## config.mk

```make
export PLATFORM = asap7
export DESIGN_NAME = cpu_core
export DESIGN_NICKNAME = d
export VERILOG_FILES = /design/src/rtl/cpu_core_pkg.sv /design/src/rtl/cpu_regfile.sv /design/src/rtl/cpu_core.sv
export SDC_FILE = /design/constraint.sdc
export NUM_CORES = 1
export LEC_CHECK = 0
export ABC_AREA = 1
export BUFFER_PORTS_ARGS = -buffer_cell BUFx2_ASAP7_75t_R
export CAP_MARGIN = 20
export CELL_PAD_IN_SITES_DETAIL_PLACEMENT = 0
export CELL_PAD_IN_SITES_GLOBAL_PLACEMENT = 1
export CORE_MARGIN = 1
export CORE_UTILIZATION = 38
export CORNER = WC
export CTS_CLUSTER_SIZE = 8
export DETAILED_ROUTE_END_ITERATION = 6
export HOLD_SLACK_MARGIN = 15.0
export PLACE_DENSITY = 0.78
export SYNTH_ARGS = -nofsm -noshare
export SYNTH_HDL_FRONTEND = slang
export SYNTH_SLANG_ARGS = --single-unit
```

## constraint.sdc

```tcl
# times in ps, capacitances in fF
create_clock -name clk -period 1500 [get_ports clk]
set_input_delay 375 -clock clk [delete_from_list [all_inputs] [get_ports clk]]
set_output_delay 375 -clock clk [all_outputs]
set_load 2 [all_outputs]
```

## src/rtl/cpu_core_pkg.sv

```systemverilog
// Shared encodings for the cpu_core slice: FSM states, opcodes, ALU operations
// and small decode helpers used by the core.
package cpu_core_pkg;

  typedef enum logic [2:0] {
    ST_FETCH     = 3'd0,
    ST_REGLOAD   = 3'd1,
    ST_EXEC      = 3'd2,
    ST_WRITEBACK = 3'd3,
    ST_NEXT      = 3'd4,
    ST_HALTED    = 3'd5
  } state_e;

  localparam logic [3:0] OP_NOP     = 4'h0;
  localparam logic [3:0] OP_LOADLO  = 4'h1;
  localparam logic [3:0] OP_IN      = 4'h2;
  localparam logic [3:0] OP_OUT     = 4'h3;
  localparam logic [3:0] OP_JMP     = 4'h4;
  localparam logic [3:0] OP_BR      = 4'h5;
  localparam logic [3:0] OP_HALT    = 4'h6;
  localparam logic [3:0] OP_NOP_ALT = 4'h7;

  localparam logic [2:0] ALU_ADD = 3'd0;
  localparam logic [2:0] ALU_SUB = 3'd1;
  localparam logic [2:0] ALU_AND = 3'd2;
  localparam logic [2:0] ALU_OR  = 3'd3;
  localparam logic [2:0] ALU_XOR = 3'd4;
  localparam logic [2:0] ALU_SHL = 3'd5;
  localparam logic [2:0] ALU_SHR = 3'd6;
  localparam logic [2:0] ALU_SLT = 3'd7;

  // Opcodes 8..15 are ALU operations selected by the low three bits.
  function automatic logic is_alu(input logic [3:0] op);
    return op[3];
  endfunction

  // Opcodes whose result lands in rd during WRITEBACK.
  function automatic logic writes_rd(input logic [3:0] op);
    return op[3] || (op == OP_LOADLO) || (op == OP_IN);
  endfunction

endpackage

```

## src/rtl/cpu_regfile.sv

```systemverilog
// Register file: two combinational read ports, one write port, register 0
// hard-wired to zero. All registers clear on reset.
module cpu_regfile
  import cpu_core_pkg::*;
#(
  parameter int WORD_WIDTH = 16,
  parameter int NUM_REGS   = 16,
  parameter int IDX_W      = 4
) (
  input  logic                  clk,
  input  logic                  do_reset_n,
  input  logic [IDX_W-1:0]      raddr_a,
  output logic [WORD_WIDTH-1:0] rdata_a,
  input  logic [IDX_W-1:0]      raddr_b,
  output logic [WORD_WIDTH-1:0] rdata_b,
  input  logic                  we,
  input  logic [IDX_W-1:0]      waddr,
  input  logic [WORD_WIDTH-1:0] wdata
);

  logic [WORD_WIDTH-1:0] regs [NUM_REGS];

  // Register 0 has no storage, so writes to it simply vanish.
  assign regs[0] = '0;

  genvar gi;
  generate
    for (gi = 1; gi < NUM_REGS; gi++) begin : g_reg
      localparam logic [IDX_W-1:0] MY_IDX = IDX_W'(gi);
      logic [WORD_WIDTH-1:0] reg_q;
      logic [WORD_WIDTH-1:0] reg_d;

      // Take the write data when this register is addressed.
      always_comb begin
        reg_d = reg_q;
        if (we && (waddr == MY_IDX)) reg_d = wdata;
      end

      // Storage flop, cleared by reset.
      always_ff @(posedge clk) begin
        if (!do_reset_n) reg_q <= '0;
        else             reg_q <= reg_d;
      end

      assign regs[gi] = reg_q;
    end
  endgenerate

  // Read ports are plain muxes; the core latches their outputs in REGLOAD.
  always_comb begin
    rdata_a = regs[raddr_a];
    rdata_b = regs[raddr_b];
  end

endmodule

```

## src/rtl/cpu_core.sv

```systemverilog
// Multi-cycle 16-bit-instruction core: FETCH, REGLOAD, EXEC, WRITEBACK, NEXT,
// with handshaked instruction fetch and port I/O, and a sticky HALTED state.
module cpu_core
  import cpu_core_pkg::*;
#(
  parameter int WORD_WIDTH = 16,
  parameter int NUM_REGS   = 16,
  parameter int ADDR_WIDTH = 8
) (
  input  logic                  clk,
  input  logic                  do_reset_n,
  output logic                  imem_req,
  output logic [ADDR_WIDTH-1:0] imem_addr,
  input  logic                  imem_ack,
  input  logic [15:0]           imem_data,
  output logic                  port_req,
  output logic                  port_we,
  output logic [WORD_WIDTH-1:0] port_addr,
  output logic [WORD_WIDTH-1:0] port_wdata,
  input  logic                  port_ack,
  input  logic [WORD_WIDTH-1:0] port_rdata,
  output logic                  halted,
  output logic [2:0]            state
);

  localparam int IDX_W = (NUM_REGS > 1) ? $clog2(NUM_REGS) : 1;

  state_e                state_q, state_d;
  logic [ADDR_WIDTH-1:0] pc_q, pc_d;
  logic [15:0]           instr_q, instr_d;
  logic [WORD_WIDTH-1:0] a_q, a_d;      // R[ra]
  logic [WORD_WIDTH-1:0] s_q, s_d;      // R[rb], or R[rd] for OUT/BR
  logic [WORD_WIDTH-1:0] res_q, res_d;  // value to write back

  logic [3:0]            op;
  logic [IDX_W-1:0]      rd_idx, ra_idx, rb_idx;
  logic [7:0]            imm8;
  logic [3:0]            imm4;
  logic                  is_port_op;
  logic                  take_jump;
  logic [WORD_WIDTH-1:0] alu_res;
  logic [WORD_WIDTH-1:0] rf_rdata_a, rf_rdata_b;
  logic [IDX_W-1:0]      rf_raddr_b;
  logic                  rf_we;

  assign op         = instr_q[15:12];
  assign rd_idx     = instr_q[8 +: IDX_W];
  assign ra_idx     = instr_q[4 +: IDX_W];
  assign rb_idx     = instr_q[0 +: IDX_W];
  assign imm8       = instr_q[7:0];
  assign imm4       = instr_q[3:0];
  assign is_port_op = (op == OP_IN) || (op == OP_OUT);

  // Only OUT and BR need R[rd], and neither needs R[rb], so the second read
  // port serves both roles and three operands fit in two ports.
  assign rf_raddr_b = ((op == OP_OUT) || (op == OP_BR)) ? rd_idx : rb_idx;
  assign rf_we      = (state_q == ST_WRITEBACK) && writes_rd(op) && do_reset_n;

  cpu_regfile #(
    .WORD_WIDTH (WORD_WIDTH),
    .NUM_REGS   (NUM_REGS),
    .IDX_W      (IDX_W)
  ) u_rf (
    .clk        (clk),
    .do_reset_n (do_reset_n),
    .raddr_a    (ra_idx),
    .rdata_a    (rf_rdata_a),
    .raddr_b    (rf_raddr_b),
    .rdata_b    (rf_rdata_b),
    .we         (rf_we),
    .waddr      (rd_idx),
    .wdata      (res_q)
  );

  // ALU on the latched operands; shifts use only R[ra].
  always_comb begin
    alu_res = '0;
    unique case (op[2:0])
      ALU_ADD: alu_res = a_q + s_q;
      ALU_SUB: alu_res = a_q - s_q;
      ALU_AND: alu_res = a_q & s_q;
      ALU_OR:  alu_res = a_q | s_q;
      ALU_XOR: alu_res = a_q ^ s_q;
      ALU_SHL: alu_res = {a_q[WORD_WIDTH-2:0], 1'b0};
      ALU_SHR: alu_res = {1'b0, a_q[WORD_WIDTH-1:1]};
      ALU_SLT: alu_res[0] = (a_q < s_q);
    endcase
  end

  // Next-state logic; HALTED is only left through reset.
  always_comb begin
    state_d = state_q;
    case (state_q)
      ST_FETCH:     if (imem_ack) state_d = ST_REGLOAD;
      ST_REGLOAD:   state_d = ST_EXEC;
      ST_EXEC: begin
        if (op == OP_HALT)   state_d = ST_HALTED;
        else if (is_port_op) begin
          if (port_ack) state_d = ST_WRITEBACK;
        end
        else                 state_d = ST_WRITEBACK;
      end
      ST_WRITEBACK: state_d = ST_NEXT;
      ST_NEXT:      state_d = ST_FETCH;
      ST_HALTED:    state_d = ST_HALTED;
      default:      state_d = ST_FETCH;
    endcase
  end

  // Datapath registers: instruction, operands, result and PC updates.
  always_comb begin
    instr_d   = instr_q;
    a_d       = a_q;
    s_d       = s_q;
    res_d     = res_q;
    pc_d      = pc_q;
    take_jump = (op == OP_JMP) || ((op == OP_BR) && (s_q != '0));
    case (state_q)
      ST_FETCH:   if (imem_ack) instr_d = imem_data;
      ST_REGLOAD: begin
        a_d = rf_rdata_a;
        s_d = rf_rdata_b;
      end
      ST_EXEC: begin
        if (is_alu(op)) res_d = alu_res;
        else begin
          case (op)
            OP_LOADLO: res_d = WORD_WIDTH'(imm8);
            OP_IN:     if (port_ack) res_d = port_rdata;
            OP_NOP, OP_NOP_ALT, OP_OUT, OP_JMP, OP_BR, OP_HALT: res_d = res_q;
            default:   res_d = res_q;
          endcase
        end
      end
      ST_NEXT: begin
        if (take_jump) pc_d = pc_q + ADDR_WIDTH'($signed(imm8));
        else           pc_d = pc_q + ADDR_WIDTH'(1);
      end
      default: ;
    endcase
  end

  // Bus outputs. Requests are gated by reset so that nothing is requested
  // while reset is held, even though the state register already reads FETCH.
  always_comb begin
    imem_req   = (state_q == ST_FETCH) && do_reset_n;
    imem_addr  = pc_q;
    port_req   = (state_q == ST_EXEC) && is_port_op && do_reset_n;
    port_we    = port_req && (op == OP_OUT);
    port_addr  = port_req ? (a_q + WORD_WIDTH'(imm4)) : '0;
    port_wdata = port_we ? s_q : '0;
    halted     = (state_q == ST_HALTED);
    state      = state_q;
  end

  // State and datapath registers with synchronous active-low reset.
  always_ff @(posedge clk) begin
    if (!do_reset_n) begin
      state_q <= ST_FETCH;
      pc_q    <= '0;
      instr_q <= '0;
      a_q     <= '0;
      s_q     <= '0;
      res_q   <= '0;
    end else begin
      state_q <= state_d;
      pc_q    <= pc_d;
      instr_q <= instr_d;
      a_q     <= a_d;
      s_q     <= s_d;
      res_q   <= res_d;
    end
  end

endmodule

```

# Yosys cells after proc, flatten, opt, wreduce, memory -nomap -nowiden

Cells that the tools add are included.

Register bits: 315
Input bits: 36
Output and inout bits: 47
Word-level logic and storage cells: 124

Add/subtract/negate cells: 5
$lt $le $gt $ge: 3
Equal/unequal tests: 36
Mux-type cells: 20
Bitwise operators: 5
Reductions and logical operators: 34

Operators with widths:

| cell                  | count |
|---|---|
| $bmux W16 S4          | 2 |
| $mux W16              | 8 |
| $pmux W15 S7          | 1 |
| $eq A4 B4 Y1 const B  | 8 |
| $pmux W16 S2          | 1 |
| $eq A4 B3 Y1 const B  | 7 |
| $logic_and A1 B1 Y1   | 22 |
| $eq A3 B3 Y1 const B  | 6 |
| $add A16 B16 Y16      | 1 |
| $add A16 B4 Y16       | 1 |
| $and A16 B16 Y16      | 1 |
| $eq A4 B2 Y1 const B  | 4 |
| $lt A16 B16 Y1        | 1 |
| $or A16 B16 Y16       | 1 |
| $reduce_bool A16 Y1   | 1 |
| $sub A16 B16 Y16      | 1 |
| $xor A16 B16 Y16      | 1 |
| $pmux W3 S5           | 1 |
| $eq A3 B2 Y1 const B  | 4 |
| $mux W3               | 4 |
| $ge A5 B5 Y1 const B  | 2 |
| $not A4 Y5            | 2 |
| $add A8 B1 Y8 const B | 1 |
| $add A8 B8 Y8         | 1 |
| 13 further kinds      | 21 |

# Depth between registers and ports, before layout

Gate-level depths: netlist of run 1.

Word-level depth: 7
Depth in mapped cells: 14
Depth with buffers taken out: 13

# Modules after synthesis

Synthesis of run 1 repeated with hierarchy kept, for this count alone.

Cells, all modules: 2834
Area, all modules: 347.777 um^2

By module, submodules not included:

| module      | instances | cells an instance | area an instance (um^2) | sequential area each (um^2) |
|---|---|---|---|---|
| cpu_regfile | 1         | 1820              | 236.648                 | 69.984 |
| cpu_core    | 1         | 1014              | 111.129                 | 21.870 |

# Worst setup path after synthesis of run 1

Ideal clock, no wire load.

Kind: in2out
Start point: input port do_reset_n
End point: output port port_addr[12]
Arrival: 562.7 ps
Data required time: 1125.0 ps
Setup slack: 562.3 ps
Cell stages on the path: 4
Path buffers: 1
Cells stage by stage: AND5x1 -> BUFx2 -> OAI21x1 -> AOI21x1

Longest elaborated chain between the ends: 2

RTL lines:

| item                | line            | source |
|---|---|---|
| start, declared     | cpu_core.sv:11  | `input logic do_reset_n,` |
| $logic_and A1 B1 Y1 | cpu_core.sv:148 | `port_req = (state_q == ST_EXEC) && is_port_op && do_reset_n;` |
| named net port_req  | cpu_core.sv:16  | `output logic port_req,` |
| $mux W16            | cpu_core.sv:150 | `port_addr = port_req ? (a_q + WORD_WIDTH'(imm4)) : '0;` |
| end, declared       | cpu_core.sv:18  | `output logic [WORD_WIDTH-1:0] port_addr,` |

The timed path passes the listed nets, and every way through them passes these cells.

# Final worst setup path of run 1

Start point: register instr_q[0]
End point: output port port_addr[15]

Longest elaborated chain between the ends: 2

RTL lines:

| item                   | line            | source |
|---|---|---|
| start, declared        | cpu_core.sv:30  | `logic [15:0] instr_q, instr_d;` |
| start signal, assigned | cpu_core.sv:168 | `instr_q <= instr_d;` |
| $add A16 B4 Y16        | cpu_core.sv:150 |  |
| $mux W16               | cpu_core.sv:150 |  |

No other way between the ends.

==> run_results.csv, run 1 <==
group,metric,value,unit
status,status,"finished clean",
cts,clk_latency,139,ps
route,remaining_drc_errors,0,
sta,worst_slew_pin_slew,277,ps
sta,finalSetupViolCount,0,
route,wl,8460,um
logic_synthesis,syn_area,332,um^2
floorplanning,die-area,995,um^2
logic_synthesis,yosys.area.top_type,"DFFHQNx1",
cts,cts_max_path_buffers,3,
min_path,hold_depth,1,
route,firstDrtPassIters,4,
place,gp_congestion,0.581,
sta,finalMaxSlewViolations,0,
logic_synthesis,yosysUniqueCellTypes,43,
cts,clock_sinks,315,
power_and_ir_drop,ir_worst_vdd,0.000864,V
layout,multi_input_area,202,um^2
min_path,hold_start,"imem_addr[3]",
run,cap_violations,0,
power_and_ir_drop,power_density,1970,nW/um^2
layout,seq_area,91.9,um^2
critical_path,crit_type,"flip-flop to primary output",
logic_synthesis,synth_most_common_cell,"AOI21x1",
cts,htreeDepth,2,
logic_synthesis,synth_top_area_frac,0.277,
sta,relSlewSlack,0.133,
critical_path,cp-start-kind,"flip-flop",
layout,antenna_cells,0,
critical_path,cp-end-kind,"primary output",
critical_path,arrival,767,ps
floorplanning,num_io_pins,83,
cts,cts_tree,"built",
route,via_per_inst,8.07,
layout,final_nets,2833,
cts,cts_buffers,45,
logic_synthesis,synthTopCellsByCount,"AOI21x1, OA21x2, INVx1",
floorplanning,coreArea,868,um^2
floorplanning,die_w,31.5,um
grt,first_global_vias,21500,
cts,cts_resized,0,
cts,cts_root_buf,"BUFx8",
critical_path,crit_required,1125,ps
logic_synthesis,ys_seq_elements,315,
logic_synthesis,syn_nets,2911,
logic_synthesis,ys_seq_area_frac,0.277,
layout,fill_cells,4381,
sta,setup-tns-final,0,ps
route,ant_nets,0,
min_path,hold_path.class,"flip-flop to flip-flop",
route,vias,24800,
critical_path,critPathLaunch,"instr_q[0]",
sta,hold_viol,0,
cts,cts_hold_buf,0,
cts,cts_setup_buffers,0,
layout,final_cell_area,344,um^2
logic_synthesis,synth.area.top_cells,"DFFHQNx1, AOI21x1, OA21x2, NAND2x1, AO21x1",
sta,period_minus_slack,1142,ps
logic_synthesis,async_flop_share,0,
sta,fmax,876,MHz
route,wl_per_cell,2.75,um
place,dpl.hpwl,5670,um
sta,rsz0062_at_grt,"no",
route,initialDrtViolationCount,426,
critical_path,worstRegToRegCells,12,
place,portBuffers,82,
floorplanning,die_h,31.5,um
sta,skew,14.2,ps
grt,grt_first_pass_wirelength,12500,um
place,placed_cells,3017,
power_and_ir_drop,leakagePower,4400,nW
layout,drive_above_1_share,0.278,
logic_synthesis,synth_ff_type,"DFFHQNx1",
floorplanning,initial_utilization,0.382,
sta,fin_crit_sh,0.761,
grt,grt_usage,0.0999,
grt,grt_max_degree,55,
logic_synthesis,ys_warn_count,1,
logic_synthesis,syn_area_per_cell,0.116,um^2
grt,overflow,0,
layout,area_delta_synth_final,3.79,%
logic_synthesis,netlist_instances,2869,
power_and_ir_drop,p_total,679,uW
floorplanning,num_rows,109,
cts,clkTransAtPathRegs,16,ps
critical_path,crit_fanout,7,
layout,layout.cells.non_filler,3074,
critical_path,r2r_start,"instr_q[14]",
place,placed_cell_area,329,um^2
==> metal layers <==
metal	vias to the layer above	wire length, um	GRT usage
M1	9418	-	-
M2	13900	3290	0.239
M3	1330	4200	0.210
M4	164	795	0.0190
M5	0	174	0.0145
M6	0	0	0
M7	-	0	0
==> critical path: stages (launching register included) <==
cell and delay [ps]:
DFFHQNx1 117, OR2x2 60, FAx1 67, INVx1 35, OAI22x1 54, AND2x2 52
NAND2x1 24, NOR2x1 38, NAND3x1 51, OR2x2 54, NOR2x1 19, NOR2x1 18
BUFx2 35
==> per-stage QoR <==
step | setup WS [ps] | hold slack [ps] | utilization
final | 358 | 80.8 | 0.397
after global placement | 405 | 77.8 | 0.379
after detailed placement | 405 | 78.1 | 0.379
after global routing | 326 | 83.7 | 0.397
after CTS | 355 | 79.8 | 0.397
after floorplan | 562 | 75.6 | -
==> sequential cells by signal, summed over array words and instances (netlist names) <==
name,flops
u_rf.g.reg_q,240
instr_q,16
state,3
imem_addr,8
res_q,16
s_q,16
a_q,16
==> cell families after synthesis <==
| group | after synthesis | share of synthesized area |
|---|---|---|
| and+or+nand+nor | 556 | 0.153 |
| adders and majority gates | 12 | 0.00607 |
| xor gates and xnor gates | 33 | 0.0160 |
| buffers and inverters | 630 | 0.115 |
| DFF | 315 | 0.277 |
| AOI/OAI and AO/OA | 1323 | 0.433 |
==> final timing paths <==
check / to / slack, ps
setup reg to reg: s_q[12] / 522
setup / recovery: port_addr[15] / 358
hold reg to reg: imem_addr[3] / 81
hold / removal: imem_addr[3] / 81
==> layout by cell type (no fill, tap or decap), types with 9 or more instances in the layout <==
cell,count
AND2x2,49
AND3x1,63
AO21x1,225
AO221x1,34
AO22x1,16
AO32x1,9
AOI21x1,427
BUFx16f,42
BUFx2,148
DFFHQNx1,313
INVx1,341
NAND2x1,283
NAND3x1,18
NOR2x1,114
OA211x2,39
OA21x2,413
OAI21x1,143
XNOR2x2,12
XOR2x2,21
==> where the power goes <==
group	internal, mW	total [mW]	switching (mW)
combinational	0.0747	0.203	0.125
sequential	0.207	0.221	0.0131
clock	0.168	0.255	0.0864
total	0.450	0.679	0.225
==> layout make-up <==
| class | count | share of cell area |
|---|---|---|
| multi-input combinational | 1924 | 0.586 |
| sequential | 315 | 0.267 |
| clock buffer | 56 | 0.0446 |
| timing repair buffer | 152 | 0.0332 |
| tap | 273 | 0.0231 |
| clock inverter | 1 | 0.000424 |
| inverter | 353 | 0.0459 |
No activity file was read; power rests on OpenSTA's default activity.
==> run 2, diff against run 1 <==
ABC_AREA = 0   (was 1)
clock period = 1080 ps   (was 1500 ps; I/O delays follow)
==> run_results.csv, run 2 <==
group,metric,value,unit
route,initialDrtViolationCount,771,
place,placed_cells,2870,
status,status,"complete, but fails checks",
cts,cts_max_path_buffers,3,
route,wl,8720,um
sta,finalMaxSlewViolations,0,
critical_path,cp-end-kind,"primary output",
power_and_ir_drop,ir_worst_vdd,0.00108,V
sta,fin_crit_sh,1.00,
layout,layout_commonest_cell,"OA211x2",
logic_synthesis,yosys.area.top_type,"DFFHQNx1",
logic_synthesis,syn_nets,3063,
power_and_ir_drop,power_density,2880,nW/um^2
grt,grt_first_pass_wirelength,12600,um
cts,cts_root_buf,"BUFx8",
logic_synthesis,synth_ff_type,"DFFHQNx1",
floorplanning,die_h,31.8,um
route,wl_m3,4210,um
layout,final_nets,2688,
grt,overflow,0,
grt,first_global_vias,21100,
logic_synthesis,syn_area,338,um^2
route,wl_m2,3440,um
logic_synthesis,synthTopCellsByCount,"BUFx2, OA211x2, NAND2x1",
logic_synthesis,ys_seq_area_frac,0.271,
layout,antenna_cells,0,
logic_synthesis,syn_area_per_cell,0.112,um^2
floorplanning,die-area,1010,um^2
route,top_layer,"M6",
route,firstDrtPassIters,4,
route,ant_nets,0,
cts,cts_buffers,45,
route,wl_per_cell,2.97,um
critical_path,cp-start-kind,"flip-flop",
sta,skew,15.4,ps
critical_path,arrival,815,ps
layout,largest_register_ffs,240,
layout,layout.cells.non_filler,2933,
sta,fmax,922,MHz
critical_path,crit_type,"flip-flop to primary output",
sta,finalSetupViolCount,1,
place,gp_congestion,0.594,
layout,layout_common_cells,"OA211x2, NAND2x1, DFFHQNx1, INVx1, AO21x1",
logic_synthesis,ys_warn_count,1,
logic_synthesis,synth_top_area_frac,0.271,
layout,drive_above_1_share,0.407,
logic_synthesis,yosysUniqueCellTypes,45,
floorplanning,initial_utilization,0.382,
place,portBuffers,82,
logic_synthesis,netlist_instances,3021,
floorplanning,coreArea,885,um^2
logic_synthesis,synth_most_common_cell,"BUFx2",
status,failed_checks,"negative setup slack",
layout,area_delta_synth_final,-2.13,%
cts,cts_tree,"built",
critical_path,crit_required,810,ps
cts,clock_sinks,315,
cts,clk_latency,139,ps
grt,grt_max_degree,116,
cts,htreeDepth,2,
power_and_ir_drop,leakagePower,4520,nW
layout,regMostFlops,"u_rf.g.reg_q",
floorplanning,num_io_pins,83,
route,wl_m4,929,um
route,remaining_drc_errors,0,
min_path,hold_path.class,"flip-flop to flip-flop",
floorplanning,num_rows,110,
critical_path,crit_fanout,4,
place,dpl.hpwl,5800,um
route,via_per_inst,8.59,
sta,hold_viol,0,
sta,relSlewSlack,0.147,
sta,timing.hold.ws,108,ps
floorplanning,die_w,31.8,um
logic_synthesis,ys_seq_elements,315,
route,vias,25200,
sta,setup-tns-final,-5.04,ps
place,place_ws,80.7,ps
run,cap_violations,0,
cts,clkTransAtPathRegs,16,ps
logic_synthesis,async_flop_share,0,
sta,rsz0062_at_grt,"yes",
sta,period_minus_slack,1085,ps
sta,fin_ws,-5.04,ps
layout,fill_cells,4237,
logic_synthesis,synth.area.top_cells,"DFFHQNx1, OA211x2, BUFx2, NAND2x1, AO21x1",
grt,grt_usage,0.0994,
sta,worst_slew_pin_slew,273,ps
==> run 2: worst paths after layout <==
kind | from | to | slack, ps | depth (start not counted)
worst max-delay path | instr_q[0] | port_addr[15] | -5 | 13
worst min-delay path | imem_addr[7] | imem_addr[7] | 108 | 2
worst max register to register | instr_q[14] | s_q[13] | 175 | 11
worst min register to register | imem_addr[7] | imem_addr[7] | 108 | 2
==> run 2: worst max-delay path, stage by stage, from the launching register on <==
cell and delay (ps):
DFFHQNx1 78, OR2x2 44, FAx1 51, INVx1 24
MAJx2 42, MAJx2 45, OR5x1 77, OR3x1 56
OR2x2 40, OR3x1 61, OR3x1 56, XNOR2x2 48
AND2x4 28, BUFx6f 23
==> run 2: stage by stage <==
stage	total power [mW]	utilization	cell area, um^2
final	0.953	0.374	331
after detailed placement	0.601	0.356	315
after global placement	0.601	0.356	315
after global routing	0.976	0.374	331
after CTS	0.951	0.374	331
after floorplan	0.573	-	338
==> run 2: area by class of cell <==
type | count | area (um^2) | area share
well taps | 276 | 8.05 | 0.0243
multi-input cells | 1832 | 191 | 0.576
clock inverters | 1 | 0.146 | 0.000440
inverters | 305 | 13.4 | 0.0405
repair buffers | 147 | 11.6 | 0.0349
clock buffers | 57 | 15.4 | 0.0466
flip-flops and latches | 315 | 91.9 | 0.278
==> run 2: logic make-up (layout without fill, tap and decap cells) <==
kind of cell | count (synthesis) | after routing | share of synthesized area
AOI/OAI and AO/OA | 917 | 917 | 0.305
buffers and inverters | 874 | 510 | 0.165
and+or+nand+nor | 821 | 821 | 0.216
DFF | 315 | 315 | 0.271
xor gates and xnor gates | 55 | 55 | 0.0261
adders and majority gates | 39 | 39 | 0.0164
==> run 2: timing repair <==
item / CTS / global route
pin swaps: 9 / 4
setup endpoints to repair: 3 / 2
hold endpoints to repair: 0 / 0
resized for setup: 3 / 1
hold buffers: 0 / 0
setup buffers: 3 / 2
==> run 2: routing by layer <==
metal	vias up	GRT usage
M5	4	0.0117
M4	148	0.0224
M7	-	0
M2	14100	0.246
M6	0	0
M3	1695	0.202
M1	9281	-
==> run 2: where the power goes <==
part           total (mW)  internal (mW)  leakage, nW  switching (mW)
logic               0.290          0.140         3390           0.147
registers           0.309          0.287          803          0.0213
clock network       0.354          0.234          335           0.120
total               0.953          0.661         4520           0.288
